==> config.mk <==
export PLATFORM = ihp-sg13g2
export DESIGN_NAME = bitstream_unpack_flat
export DESIGN_NICKNAME = d
export VERILOG_FILES = /design/src/rtl/bitstream_unpack_if.sv /design/src/rtl/bitstream_unpack.sv /design/src/flat_wrapper.sv
export SDC_FILE = /design/constraint.sdc
export NUM_CORES = 1
export LEC_CHECK = 0
export BUFFER_PORTS_ARGS = -buffer_cell sg13g2_buf_2
export CELL_PAD_IN_SITES_DETAIL_PLACEMENT = 0
export CELL_PAD_IN_SITES_GLOBAL_PLACEMENT = 1
export CORE_MARGIN = 20
export CORE_UTILIZATION = 41
export DETAILED_ROUTE_END_ITERATION = 8
export PLACE_DENSITY_LB_ADDON = 0.3
export SETUP_SLACK_MARGIN = 0.15
export SKIP_LAST_GASP = 1
export SYNTH_ARGS = -nofsm -noshare
export SYNTH_HDL_FRONTEND = slang
export SYNTH_SLANG_ARGS = --single-unit
==> constraint.sdc <==
create_clock -name clk -period 3.5 [get_ports clk]
set_input_delay 0.525 -clock clk [delete_from_list [all_inputs] [get_ports clk]]
set_output_delay 0.525 -clock clk [all_outputs]
set_load 0.05 [all_outputs]
==> src/rtl/bitstream_unpack_if.sv <==
// Word-input and field-request bus for the bit-level stream reader.
interface bitstream_unpack_if #(
  parameter int DW = 32,
  parameter int LW = 6
);
  logic          flush;
  logic          iwvalid;
  logic          iwready;
  logic [DW-1:0] iwdata;
  logic          rreq;
  logic          ralign;
  logic [LW-1:0] rlen;
  logic          rack;
  logic          ovalid;
  logic [DW-1:0] odata;
  logic [DW-1:0] peek;
  logic [6:0]    count;

  modport master (
    output flush, iwvalid, iwdata, rreq, ralign, rlen,
    input  iwready, rack, ovalid, odata, peek, count
  );

  modport slave (
    input  flush, iwvalid, iwdata, rreq, ralign, rlen,
    output iwready, rack, ovalid, odata, peek, count
  );
endinterface

==> src/rtl/bitstream_unpack.sv <==
// LSB-first bit reader: buffers packed 32-bit words, returns 0..32-bit fields
// on request, and can discard bits up to the next byte boundary.
module bitstream_unpack #(
  parameter int DW = 32,
  parameter int LW = 6
) (
  input logic               clk,
  input logic               rst_n,
  bitstream_unpack_if.slave bs
);
  localparam logic [DW-1:0] ONES = '1;

  logic [2*DW-1:0] bits_q;
  logic [6:0]      count_q;
  logic [2:0]      phase_q;
  logic            ovalid_q;
  logic [DW-1:0]   odata_q;

  logic [2:0]      pad;
  logic [6:0]      need;
  logic [6:0]      c;
  logic [6:0]      shamt;
  logic            rack;
  logic            iwready;
  logic            accept;
  logic [DW-1:0]   mask;

  always_comb begin
    pad     = 3'd0 - phase_q;
    need    = bs.ralign ? {4'd0, pad} : 7'(bs.rlen);
    rack    = bs.rreq && !bs.flush && (count_q >= need);
    iwready = rst_n && (count_q <= 7'd32);
    accept  = bs.iwvalid && iwready && !bs.flush;
    c       = rack ? need : '0;
    shamt   = count_q - c;
    // Shifting by the full width yields zero, so rlen=0 gives an empty mask.
    mask    = ONES >> (7'd32 - 7'(bs.rlen));
  end

  always_ff @(posedge clk or negedge rst_n) begin
    if (!rst_n) begin
      bits_q   <= '0;
      count_q  <= '0;
      phase_q  <= '0;
      ovalid_q <= 1'b0;
      odata_q  <= '0;
    end else if (bs.flush) begin
      bits_q   <= '0;
      count_q  <= '0;
      phase_q  <= '0;
      ovalid_q <= 1'b0;
    end else begin
      // Consume first, then append the new word just above the surviving bits.
      bits_q   <= (bits_q >> c)
                | (accept ? ({{DW{1'b0}}, bs.iwdata} << shamt) : '0);
      count_q  <= count_q - c + (accept ? 7'd32 : 7'd0);
      phase_q  <= phase_q + c[2:0];
      ovalid_q <= rack && !bs.ralign;
      if (rack && !bs.ralign)
        odata_q <= bits_q[DW-1:0] & mask;
    end
  end

  assign bs.rack    = rack;
  assign bs.iwready = iwready;
  assign bs.ovalid  = ovalid_q;
  assign bs.odata   = odata_q;
  assign bs.peek    = bits_q[DW-1:0];
  assign bs.count   = count_q;

  logic          pend_q;
  logic [LW-1:0] rlen_q;
  logic          ralign_q;

  always_ff @(posedge clk or negedge rst_n) begin
    if (!rst_n) begin
      pend_q   <= 1'b0;
      rlen_q   <= '0;
      ralign_q <= 1'b0;
    end else begin
      pend_q   <= bs.rreq && !rack && !bs.flush;
      rlen_q   <= bs.rlen;
      ralign_q <= bs.ralign;
    end
  end

  a_rlen_range: assert property (@(posedge clk) disable iff (!rst_n)
    !(bs.rreq && (7'(bs.rlen) > 7'd32)))
    else $fatal(1, "bitstream_unpack: rlen %0d exceeds 32", bs.rlen);

  a_req_stable: assert property (@(posedge clk) disable iff (!rst_n)
    (pend_q && bs.rreq) |-> (bs.rlen == rlen_q && bs.ralign == ralign_q))
    else $warning("bitstream_unpack: request changed while stalled");
endmodule
==> src/flat_wrapper.sv <==
// flat-port wrapper written by rule: the top's interface ports become plain ports
module bitstream_unpack_flat 
#(
  parameter int DW = 32,
  parameter int LW = 6
)
  (clk, rst_n, bs_flush, bs_iwvalid, bs_iwdata, bs_rreq, bs_ralign, bs_rlen, bs_iwready, bs_rack, bs_ovalid, bs_odata, bs_peek, bs_count);
  bitstream_unpack_if #(.DW(DW), .LW(LW)) bs_i ();
  input logic clk;
  input logic rst_n;
  input wire logic [$bits(bs_i.flush)-1:0] bs_flush;
  input wire logic [$bits(bs_i.iwvalid)-1:0] bs_iwvalid;
  input wire logic [$bits(bs_i.iwdata)-1:0] bs_iwdata;
  input wire logic [$bits(bs_i.rreq)-1:0] bs_rreq;
  input wire logic [$bits(bs_i.ralign)-1:0] bs_ralign;
  input wire logic [$bits(bs_i.rlen)-1:0] bs_rlen;
  output wire logic [$bits(bs_i.iwready)-1:0] bs_iwready;
  output wire logic [$bits(bs_i.rack)-1:0] bs_rack;
  output wire logic [$bits(bs_i.ovalid)-1:0] bs_ovalid;
  output wire logic [$bits(bs_i.odata)-1:0] bs_odata;
  output wire logic [$bits(bs_i.peek)-1:0] bs_peek;
  output wire logic [$bits(bs_i.count)-1:0] bs_count;
  assign bs_i.flush = bs_flush;
  assign bs_i.iwvalid = bs_iwvalid;
  assign bs_i.iwdata = bs_iwdata;
  assign bs_i.rreq = bs_rreq;
  assign bs_i.ralign = bs_ralign;
  assign bs_i.rlen = bs_rlen;
  assign bs_iwready = bs_i.iwready;
  assign bs_rack = bs_i.rack;
  assign bs_ovalid = bs_i.ovalid;
  assign bs_odata = bs_i.odata;
  assign bs_peek = bs_i.peek;
  assign bs_count = bs_i.count;
  bitstream_unpack #(.DW(DW), .LW(LW)) u_core (.clk(clk), .rst_n(rst_n), .bs(bs_i));
endmodule
# Word level (Yosys, flattened, before mapping)
# Index checks and enable logic that the tools add are counted.
[op_classes] addsub=5 order_cmp=2 shifts=3 n_mux=8 bitwise=3 reduce_logical=9
[op_table] operator="$mux 64" n=2
[op_table] operator="$or 64x64->64" n=1
[op_table] operator="$shl 32x7->64" n=1
[op_table] operator="$shr 64x7->64" n=1
[op_table] operator="$and 32x32->32" n=1
[op_table] operator="$shr 32x7->32 const A" n=1
[op_table] operator="$mux 7" n=2
[op_table] operator="$mux 6" n=2
[op_table] operator="$add 7x7->7" n=1
[op_table] operator="$ge 7x7->1" n=1
[op_table] operator="$le 7x6->1 const B" n=1
[op_table] operator="$sub 6x6->7 const A" n=1
[op_table] operator="$sub 7x7->7" n=1
[op_table] operator="$logic_and 1x1->1" n=6
[op_table] operator="$add 3x3->3" n=1
[op_table] operator="$mux 3" n=1
[op_table] operator="$sub 1x3->3 const A" n=1
[op_table] operator="$logic_not 1->1" n=2
[op_table] operator="$reduce_and 2->1" n=1
[op_table] operator="$mux 1" n=1
[op_table] operator="$not 1->1" n=1
[totals] regBits=107 inputBits=44

# Logic depth before layout (Yosys ltp)
# Gate-level depths: netlist of the first run.
[logic_depth] depth_word=10 depth_mapped=19

# Worst setup path after synthesis of the first run
# Ideal clock, no wire load.
[synth_timing] kind="input-to-reg" start="in bs_rlen[5]" end="reg u_core.bits_q[32]" arrival_ns=2.357 t_required_ns=3.383 setup_slack_ns=1.026 path_stages=17 path_buffers=6 cell_sequence="buf_2 nand2b_1 nand4_1 buf_2 nand2b_1 buf_4 a221oi_1 buf_4 o21ai_1 xnor2_1 buf_4 buf_16 mux2_1 mux4_1 nand2b_1 a221oi_1 a21o_1"
[synth_between] elab_chain_len=9
[synth_lines] item="start: declaration" line_no="flat_wrapper.sv:16" source="input wire logic [$bits(bs_i.rlen)-1:0] bs_rlen;"
[synth_lines] item="$mux 6 *" line_no="bitstream_unpack.sv:30" source="need = bs.ralign ? {4'd0, pad} : 7'(bs.rlen);"
[synth_lines] item="$ge 7x7->1" line_no="bitstream_unpack.sv:31" source="rack = bs.rreq && !bs.flush && (count_q >= need);"
[synth_lines] item="$logic_and 1x1->1" line_no="bitstream_unpack.sv:31"
[synth_lines] item="$mux 7 *" line_no="bitstream_unpack.sv:34" source="c = rack ? need : '0;"
[synth_lines] item="$sub 7x7->7" line_no="bitstream_unpack.sv:35" source="shamt = count_q - c;"
[synth_lines] item="$shl 32x7->64" line_no="bitstream_unpack.sv:55" source="| (accept ? ({{DW{1'b0}}, bs.iwdata} << shamt) : '0);"
[synth_lines] item="$mux 64" line_no="bitstream_unpack.sv:55"
[synth_lines] item="$or 64x64->64 *" line_no="bitstream_unpack.sv:55"
[synth_lines] item="$mux 64 *" line_no="bitstream_unpack.sv:47" source="end else if (bs.flush) begin"
[synth_lines] item="end signal: assignment" line_no="bitstream_unpack.sv:54" source="bits_q <= (bits_q >> c)"
[synth_lines] item="end: declaration" line_no="bitstream_unpack.sv:13" source="logic [2*DW-1:0] bits_q;"
# Every way passes the cells marked *; elsewhere a longest branch is shown, timed or not.
# A chain may end at the register's enable or synchronous reset.

# Worst setup path in the final report of the first run
[layout_timing] start="reg u_core.phase_q[1]" end="reg u_core.bits_q[17]"
[layout_between] elab_chain_len=10
[layout_lines] item="start: declaration" line_no="bitstream_unpack.sv:15" source="logic [2:0] phase_q;"
[layout_lines] item="start signal: assignment" line_no="bitstream_unpack.sv:57" source="phase_q <= phase_q + c[2:0];"
[layout_lines] item="$sub 1x3->3 *" line_no="bitstream_unpack.sv:29" source="pad = 3'd0 - phase_q;"
[layout_lines] item="$mux 6 *" line_no="bitstream_unpack.sv:30"
[layout_lines] item="$ge 7x7->1" line_no="bitstream_unpack.sv:31"
[layout_lines] item="$logic_and 1x1->1" line_no="bitstream_unpack.sv:31"
[layout_lines] item="$mux 7 *" line_no="bitstream_unpack.sv:34"
[layout_lines] item="$sub 7x7->7" line_no="bitstream_unpack.sv:35"
[layout_lines] item="$shl 32x7->64" line_no="bitstream_unpack.sv:55"
[layout_lines] item="$mux 64" line_no="bitstream_unpack.sv:55"
[layout_lines] item="$or 64x64->64 *" line_no="bitstream_unpack.sv:55"
[layout_lines] item="$mux 64 *" line_no="bitstream_unpack.sv:47"
# Marked as above.

==> impl_metrics.toml, run 1 <==
[power_and_ir_drop]
clock_power_share_pct = 14.1
comb_power_share_pct = 54.1
p_int_mw = 4.37
power_density_nw_per_um2 = 271
p_leak_nw = 2500
swShare_pct = 43.7
ir_worst_vdd_mv = 4.20
p_switching_mw = 3.40
pwr-share-seq_pct = 31.8

[route]
drc = 0
routedWlPerCell_um = 42.0
vias = 18100
dr.pass1.iters = 5
metal3_length_um = 40400
final_antenna_net_count = 0
metal2_length_um = 41400
routed_via_density = 8.09
drtIter0Drc = 2122
top_layer_used = "Metal5"
drt-total-wl_um = 94300
wl_metal4_um = 11400

[timing]
finalCritPeriodShare_pct = 91.5
worst_pin_slew_ns = 0.567
finalSetupTns_ns = 0
final-hold-violation-count = 0
fmax_ghz = 0.312
rsz0062_at_grt = "false"
relSlewSlack_pct = 77.4
final-setup-viol-count = 0
slew_viol_final = 0
skew_ns = 0.00705
drv_fanout = 1
post-route-min-period_ns = 3.20

[die]
die-area_um2 = 90300
core_um2 = 66900
taps = 0
die_y_um = 300
ios = 118
placementRows = 68
fp.dieW_um = 300
start_util_pct = 41.6

[cts]
clkTransAtPathRegs_ns = 0.03
cts_max_level = 4
postCtsSetupBuffers = 0
cts_tree = "built"
root_buffer = "buf_8"
numCtsBuffers = 17
cts_hold_buf = 0
clk_path_buf_depth = 2
clock-sinks = 107
cts_resized = 0
clk_latency_ns = 0.31

[outcome]
status = "finished with violations"
violations = "max-fanout violations"

[setup_path]
crit_arrival_ns = 3.35
rr_worst_depth = 14
startpoint = "u_core.phase_q[1]"
endpoint_kind = "flop"
cp-start-kind = "flop"
crit_end = "u_core.bits_q[17]"
r2r_slack_ns = 0.30
worstReg2RegStart = "u_core.phase_q[1]"
critPathKind = "flop to flop"
crit_path_max_fanout = 7
r2r_end = "u_core.bits_q[17]"
worstPathRequired_ns = 3.64

[yosys]
synth_most_common_cell = "o21ai_1"
synth.area.top_cells = "dfrbpq_1, mux4_1, mux2_1"
syn_inst = 2138
synth.avg_cell_area_um2 = 13.0
synth_seq_cells = 107
yosysTopAreaCell = "dfrbpq_1"
synth_area_um2 = 27800
ys_warn_count = 1
yosys_most_used_dff = "dfrbpq_1"
synth_top_area_share_pct = 18.8
synthTopCellsByCount = "o21ai_1, nand2_1, buf_1, a21oi_1"
seq_area_frac_synth_pct = 18.8
synth_cell_type_count = 41
syn-num-nets = 2182

[place]
place_inst = 2221
placed_cell_area_um2 = 27900
hpwl_um = 79100
io_buffers = 117
globalplace.congestion = 0.629

[layout]
layout-drive-gt1-share_pct = 9.99
diodes = 0
nNetsFinal = 2284
fin_cells = 2243
layout-area-overhead-vs-synth_pct = 3.14
fillerInstances = 4314
stdcell_area_um2 = 28700

[grt]
track_usage_pct = 13.3
grt_max_degree = 17
grt_overflow_total = 0
grt_pass1_vias = 16800
grt_first_pass_wirelength_um = 134000
antenna_found_initial = 0

[flow_run]
max_cap_violations = 0

[worst_hold_path]
min_path_type = "flop to flop"
sequential cells by signal, summed over array words and instances (netlist names):
register	flops
u_core.bits_q	64
u_core.bs.odata	32
u_core.bs.count	7
u_core.phase_q	3
u_core.bs.ovalid	1
through the flow:
step | util (%) | hold WS (ns) | total power [mW] | worst slack, ns
6_report | 42.9 | 0.283 | 7.77 | 0.298
5_1_grt | 42.9 | 0.300 | 8.09 | 0.190
4_1_cts | 42.9 | 0.285 | 7.66 | 0.423
3_5_place_dp | 41.8 | 0.276 | 6.56 | 0.162
3_3_place_gp | 41.8 | 0.273 | 6.54 | 0.161
2_1_floorplan | - | 0.275 | 5.38 | 1.03
power by group through the flow:
stage | clock (mW) | sequential [mW] | combinational [mW]
after global placement | 0 | 2.48 | 4.06
final | 1.10 | 2.47 | 4.20
after global routing | 1.15 | 2.50 | 4.44
after detailed placement | 0 | 2.48 | 4.07
after floorplan | 0 | 2.38 | 3.00
after CTS | 1.10 | 2.47 | 4.09
worst min-delay path by stage:
stage / slack (ns) / cells after the start / endpoint / start
after floorplan: 0.27 / 2 / u_core.bs.odata[0] / u_core.bits_q[0]
after global placement: 0.27 / 2 / u_core.bs.odata[4] / u_core.bs.odata[4]
after detailed placement: 0.28 / 2 / u_core.bs.odata[6] / u_core.bs.odata[6]
after CTS: 0.28 / 2 / u_core.bs.odata[6] / u_core.bs.odata[6]
after global routing: 0.30 / 2 / u_core.bs.odata[4] / u_core.bs.odata[4]
final: 0.28 / 2 / u_core.bs.odata[6] / u_core.bs.odata[6]
per-layer routing:
metal / global-route usage (%) / vias up
Metal5: 0.339 / -
Metal4: 1.67 / 81
Metal3: 20.2 / 1400
Metal2: 32.4 / 8656
Metal1: - / 8004
cells in the final DEF, fill, tap and decap left out, types with 2 or more instances in the layout:
cell type,n
mux2_2,2
mux4_1,67
xnor2_1,15
nand3_1,80
inv_1,88
nor4_1,7
nor3_2,14
and3_1,15
or2_1,21
nand4_1,27
buf_16,16
a221oi_1,108
nor2_2,7
or4_1,6
buf_2,154
nor2_1,127
nand2b_1,58
a21o_1,51
buf_8,11
nor2b_1,21
or3_1,21
and4_1,3
dfrbpq_1,107
a22oi_1,120
nor3_1,42
xor2_1,4
nand2_1,207
buf_4,10
nand3b_1,20
and2_1,35
o21ai_1,211
buf_1,273
mux2_1,127
a21oi_2,3
a21oi_1,158
nor4_2,2
kinds of logic (layout without fill, tap and decap cells):
family	Yosys count	after routing	share of synthesized area (%)
simple gates	716	716	22.8
flops	107	107	18.8
xor+xnor	19	19	0.991
buf+inv	449	554	14.9
compound gates	651	651	24.8
mux	196	196	17.6
final cells by class:
class,instances,area [µm²],share of cell area [%]
clock buffers,17,749,2.61
clock inverters,5,27.2,0.0948
inverters,85,477,1.66
multi-input cells,1582,18400,64.3
flip-flops and latches,107,5240,18.3
repair buffers,447,3760,13.1
worst max-delay path, cell delays in order (launching register included):
cell      delay (ns)
dfrbpq_1        0.24
buf_1           0.17
or2_1           0.11
nand4_1         0.13
and3_1          0.21
o21ai_1         0.40
buf_1           0.18
a21o_1          0.13
a21oi_1         0.13
xnor2_1         0.41
nand2_1         0.15
buf_1           0.19
nor4_1          0.23
a22oi_1         0.23
o21ai_1         0.13
Power figures use the tool's default switching activity.
==> run 2, diff against run 1 <==
--- a/config.mk
+++ b/config.mk
@@ -6,8 +6,8 @@
 export NUM_CORES = 1
 export LEC_CHECK = 0
 export BUFFER_PORTS_ARGS = -buffer_cell sg13g2_buf_2
-export CELL_PAD_IN_SITES_DETAIL_PLACEMENT = 0
-export CELL_PAD_IN_SITES_GLOBAL_PLACEMENT = 1
+export CELL_PAD_IN_SITES_DETAIL_PLACEMENT = 1
+export CELL_PAD_IN_SITES_GLOBAL_PLACEMENT = 2
 export CORE_MARGIN = 20
 export CORE_UTILIZATION = 41
 export DETAILED_ROUTE_END_ITERATION = 8
==> run 2 against run 1 <==
Against the previous run:
- the flow still finishes with violations (max-fanout violations)
- sequential cell count is the same
- critical path depth grew 1
- sequential power increased by 3%
==> impl_metrics.toml, run 2 (synthesized netlist as in run 1, its figures left out) <==
[outcome]
status = "finished with violations"
violations = "max-fanout violations"

[worst_hold_path]
hold_end = "u_core.bs.odata[6]"
min-delay-start = "u_core.bs.odata[6]"
min_path_type = "flop to flop"
min_path_cells = 2

[die]
start_util_pct = 41.6
fp.dieW_um = 300
taps = 0
placementRows = 68
die_y_um = 300
core_um2 = 66900
die-area_um2 = 90300
ios = 118

[timing]
final-hold-violation-count = 0
worst_pin_slew_ns = 0.622
post-route-min-period_ns = 3.25
final-setup-viol-count = 0
relSlewSlack_pct = 75.2
fmax_ghz = 0.308
rsz0062_at_grt = "true"
finalSetupTns_ns = 0
finalCritPeriodShare_pct = 92.7
slew_viol_final = 0
drv_fanout = 1
skew_ns = 0.0120

[route]
metal2_length_um = 47200
drt-total-wl_um = 102000
routedWlPerCell_um = 45.1
vias = 18100
drc = 0
wl_metal4_um = 10100
metal3_length_um = 43800
final_antenna_net_count = 0
top_layer_used = "Metal5"
routed_via_density = 8.02
drtIter0Drc = 1706
dr.pass1.iters = 5

[cts]
cts_max_level = 4
cts_tree = "built"
cts_hold_buf = 0
clock-sinks = 107
numCtsBuffers = 17
clk_path_buf_depth = 2
clk_latency_ns = 0.31
clkTransAtPathRegs_ns = 0.03
root_buffer = "buf_8"

[layout]
largest_register = "u_core.bits_q"
final_common_cell = "buf_1"
nNetsFinal = 2299
multi_input_area_um2 = 18400
largest_register_ffs = 64
final_cell_mix = "buf_1, o21ai_1, nand2_1, a21oi_1, buf_2"
fillerInstances = 5003
stdcell_area_um2 = 28700
seq_area_um2 = 5240
layout-drive-gt1-share_pct = 9.39
diodes = 0
layout-area-overhead-vs-synth_pct = 3.04

[place]
globalplace.congestion = 0.598
hpwl_um = 85500
io_buffers = 117
placed_cell_area_um2 = 27900

[grt]
grt_overflow_total = 0
track_usage_pct = 14.3
grt_pass1_vias = 17500
grt_max_degree = 17
grt_first_pass_wirelength_um = 144000
antenna_found_initial = 0

[setup_path]
critPathKind = "flop to flop"
cp-start-kind = "flop"
worstPathRequired_ns = 3.63
rr_worst_depth = 15
crit_arrival_ns = 3.38
r2r_slack_ns = 0.25
endpoint_kind = "flop"
crit_path_max_fanout = 8
r2r_end = "u_core.bits_q[0]"
worstReg2RegStart = "u_core.bs.count[3]"

[power_and_ir_drop]
swShare_pct = 44.5
comb_power_share_pct = 53.9
pwr-share-seq_pct = 32.3
p_switching_mw = 3.51
ir_worst_vdd_mv = 8.26
p_total_mw = 7.88
clock_power_share_pct = 13.8
p_leak_nw = 2290
power_density_nw_per_um2 = 275
p_int_mw = 4.37

[flow_run]
max_cap_violations = 0
run 2: cell type report:
class                      count  share of cell area (%)
clock buffer                  17                    2.61
clock inverter                 5                  0.0949
inverter                      85                    1.66
multi-input combinational   1582                    64.3
sequential                   107                    18.3
timing repair buffer         462                    13.0
run 2: worst max-delay path by stage:
| stage | from | end | slack (ns) | cells past startpoint |
|---|---|---|---|---|
| 2_1_floorplan | bs_rlen[5] | u_core.bits_q[32] | 1.03 | 17 |
| 3_3_place_gp | bs_ralign | u_core.bits_q[0] | 0.12 | 16 |
| 3_5_place_dp | bs_ralign | u_core.bits_q[0] | 0.07 | 16 |
| 4_1_cts | u_core.bs.count[3] | u_core.bits_q[0] | 0.31 | 15 |
| 5_1_grt | u_core.phase_q[0] | u_core.bits_q[0] | 0.13 | 15 |
| 6_report | u_core.bs.count[3] | u_core.bits_q[0] | 0.25 | 15 |
run 2: critical path, cell delays in order, from the launching register on:
cell and delay [ns]:
dfrbpq_1 0.23, buf_1 0.17, nand2b_1 0.10, nand4_1 0.27, a22oi_1 0.23, o21ai_1 0.25
buf_2 0.19, a21oi_1 0.17, buf_2 0.21, buf_1 0.22, mux2_1 0.18, a21oi_1 0.07
nor2b_1 0.22, mux4_1 0.28, nand2_1 0.07, a21oi_1 0.20
run 2: layer usage:
metal,track usage (%),vias to the layer above
Metal2,34.9,8941
Metal4,2.15,48
Metal1,-,8019
Metal5,0.164,-
Metal3,21.7,1107
run 2: repair_timing:
item,4_1_cts,5_1_grt
endpoints found under the setup margin,0,3
gates resized for setup,0,1
setup buffers,0,2
run 2: through the flow:
step                      std cells  hold slack [ns]  setup WS, ns  utilization, %
final                          2258            0.282         0.254            42.9
after global routing           2258            0.303         0.131            42.9
after CTS                      2256            0.284         0.308            42.8
after detailed placement       2234            0.275        0.0732            41.7
after global placement         2234            0.274         0.124            41.7
after floorplan                2138            0.275          1.03               -
run 2: power groups by stage:
stage          logic [mW]  clock network (mW)  registers [mW]
3_5_place_dp         4.13                   0            2.55
3_3_place_gp         4.09                   0            2.54
5_1_grt              4.49                1.14            2.57
6_report             4.25                1.09            2.54
4_1_cts              4.15                1.10            2.53
2_1_floorplan        3.00                   0            2.38
==> run 3, diff against run 2 <==
--- a/config.mk
+++ b/config.mk
@@ -10,6 +10,7 @@
 export CELL_PAD_IN_SITES_GLOBAL_PLACEMENT = 2
 export CORE_MARGIN = 20
 export CORE_UTILIZATION = 41
+export CTS_BUF_LIST = sg13g2_buf_2
 export DETAILED_ROUTE_END_ITERATION = 8
 export PLACE_DENSITY_LB_ADDON = 0.3
 export SETUP_SLACK_MARGIN = 0.15
==> constraint.sdc (replaced) <==
create_clock -name clk -period 3.5 [get_ports clk]
set_input_delay 0.525 -clock clk [delete_from_list [all_inputs] [get_ports clk]]
set_output_delay 0.525 -clock clk [all_outputs]
set_load 0.02 [all_outputs]
==> run 3 against run 2 <==
Against the previous run:
- clock skew grew 0.031 ns
- the flow still finishes with violations (max-fanout violations)
- core utilization down 0.84 points
- global-route usage about the same
- wire length down 0.24%
- critical path depth did not move
==> impl_metrics.toml, run 3 (synthesized netlist as in run 1, its figures left out) <==
[setup_path]
slowest_delay_ns = 0.36
critPathKind = "flop to flop"
cp_slowest_cell = "o21ai_1"
cp_num_buf_inv = 4
crit_path_max_fanout = 8
cpLargestDelayFamily = "buffers and inverters"
endpoint_kind = "flop"
worstPathRequired_ns = 3.74
crit_chain = "buf_1 > or2_1 > nand4_1 > and3_1 > o21ai_1 > buf_2 > a21oi_1 > buf_2 > buf_1 > mux2_1 > a21oi_1 > nor2b_1 > mux4_1 > nand2_1 > a21oi_1"
cp-start-kind = "flop"
path_common_cell = "a21oi_1"
crit_arrival_ns = 3.53

[timing]
post-route-min-period_ns = 3.28
fmax_ghz = 0.305
final-setup-viol-count = 0
finalSetupTns_ns = 0
finalCritPeriodShare_pct = 93.8
final-hold-violation-count = 0
worst_pin_slew_ns = 0.600
relSlewSlack_pct = 76.1
rsz0062_at_grt = "true"
slew_viol_final = 0
skew_ns = 0.0426
setup_slack_ns = 0.217
drv_fanout = 1

[power_and_ir_drop]
p_total_mw = 6.93
ir_worst_vdd_mv = 4.40
p_leak_nw = 2310
power_density_nw_per_um2 = 247

[flow_run]
max_cap_violations = 0

[layout]
largest_register_ffs = 64
fillerInstances = 5051
layout-drive-gt1-share_pct = 9.42
fin_cells = 2260
final_cell_mix = "buf_1, o21ai_1, nand2_1, buf_2, a21oi_1"
final_util_pct = 42.0
final_common_cell = "buf_1"
largest_register = "u_core.bits_q"
diodes = 0
nNetsFinal = 2301
multi_input_area_um2 = 18400
seq_area_um2 = 5240
layout-area-overhead-vs-synth_pct = 1.01

[cts]
numCtsBuffers = 17
clk_path_buf_depth = 2
clk_latency_ns = 0.42
clkTransAtPathRegs_ns = 0.11
root_buffer = "buf_2"
cts_max_level = 4
clock-sinks = 107
cts_tree = "built"
cts_hold_buf = 0

[route]
routedWlPerCell_um = 44.9
drtIter0Drc = 1754
dr.pass1.iters = 5
routed_via_density = 8.00
final_antenna_net_count = 0
vias = 18100
drt-total-wl_um = 101000
drc = 0

[die]
core_um2 = 66900
ios = 118
die-area_um2 = 90300
placementRows = 68
start_util_pct = 41.6
fp.dieW_um = 300
die_y_um = 300
taps = 0

[place]
io_buffers = 117
globalplace.congestion = 0.598
hpwl_um = 85500
place_ws_ns = 0.0732
place_inst = 2234

[outcome]
violations = "max-fanout violations"
status = "finished with violations"

[grt]
grt_overflow_total = 0
grt_pass1_vias = 17500
metal3_usage_pct = 21.7
metal4_usage_pct = 1.91
grt_max_degree = 17
track_usage_pct = 14.3
use_metal2_pct = 35.0
grt.busiest_layer = "Metal2"
grt_first_pass_wirelength_um = 143000
antenna_found_initial = 1

[worst_hold_path]
min_path_type = "flop to flop"
## run 3: layer usage
| metal | up-vias | share of wire, % | wire length, µm |
|---|---|---|---|
| Metal1 | 8025 | - | - |
| Metal3 | 1146 | 43 | 43600 |
| Metal2 | 8861 | 46 | 47100 |
| Metal5 | - | 0.59 | 600 |
| Metal4 | 52 | 10 | 10200 |
## run 3: worst reg2reg max path: stages (launching register included)
cell and delay [ns]:
dfrbpq_1 0.30, buf_1 0.16, or2_1 0.10, nand4_1 0.17, and3_1 0.22, o21ai_1 0.36
buf_2 0.23, a21oi_1 0.14, buf_2 0.21, buf_1 0.19, mux2_1 0.20, a21oi_1 0.08
nor2b_1 0.22, mux4_1 0.28, nand2_1 0.07, a21oi_1 0.19
## run 3: repair_timing
item	in CTS	in global routing
endpoints found under the setup margin	0	7
setup buffers	0	4
gates resized for setup	0	1
## run 3: stage by stage
step | hold WS, ns | cell area (µm²)
detailed placement | 0.275 | 27900
global placement | 0.274 | 27900
CTS | 0.288 | 28100
finish | 0.300 | 28100
global route | 0.242 | 28100
floorplan | 0.275 | 27800
## run 3: report_power, final
group,total [mW],internal [mW],switching (mW)
sequential,2.51,2.08,0.431
combinational,4.01,1.57,2.44
clock,0.411,0.101,0.309
total,6.93,3.75,3.18
## run 3: final cells by class
type	count	share of cell area [%]
inverters	85	1.70
multi-input cells	1582	65.6
flip-flops and latches	107	18.7
clock inverters	5	0.0968
repair buffers	464	13.4
clock buffers	17	0.549
## run 3: final timing paths
path                                            end  slack [ns]  cells past startpoint           startpoint
worst min register to register  u_core.bs.odata[23]        0.30                      2  u_core.bs.odata[23]
worst min-delay path            u_core.bs.odata[23]        0.30                      2  u_core.bs.odata[23]
worst max register to register     u_core.bits_q[0]        0.22                     15    u_core.phase_q[0]
min in group asynchronous         u_core.bits_q[13]        0.48                      1                rst_n
max in group asynchronous         u_core.bits_q[29]        2.14                      5                rst_n
worst max-delay path               u_core.bits_q[0]        0.22                     15    u_core.phase_q[0]
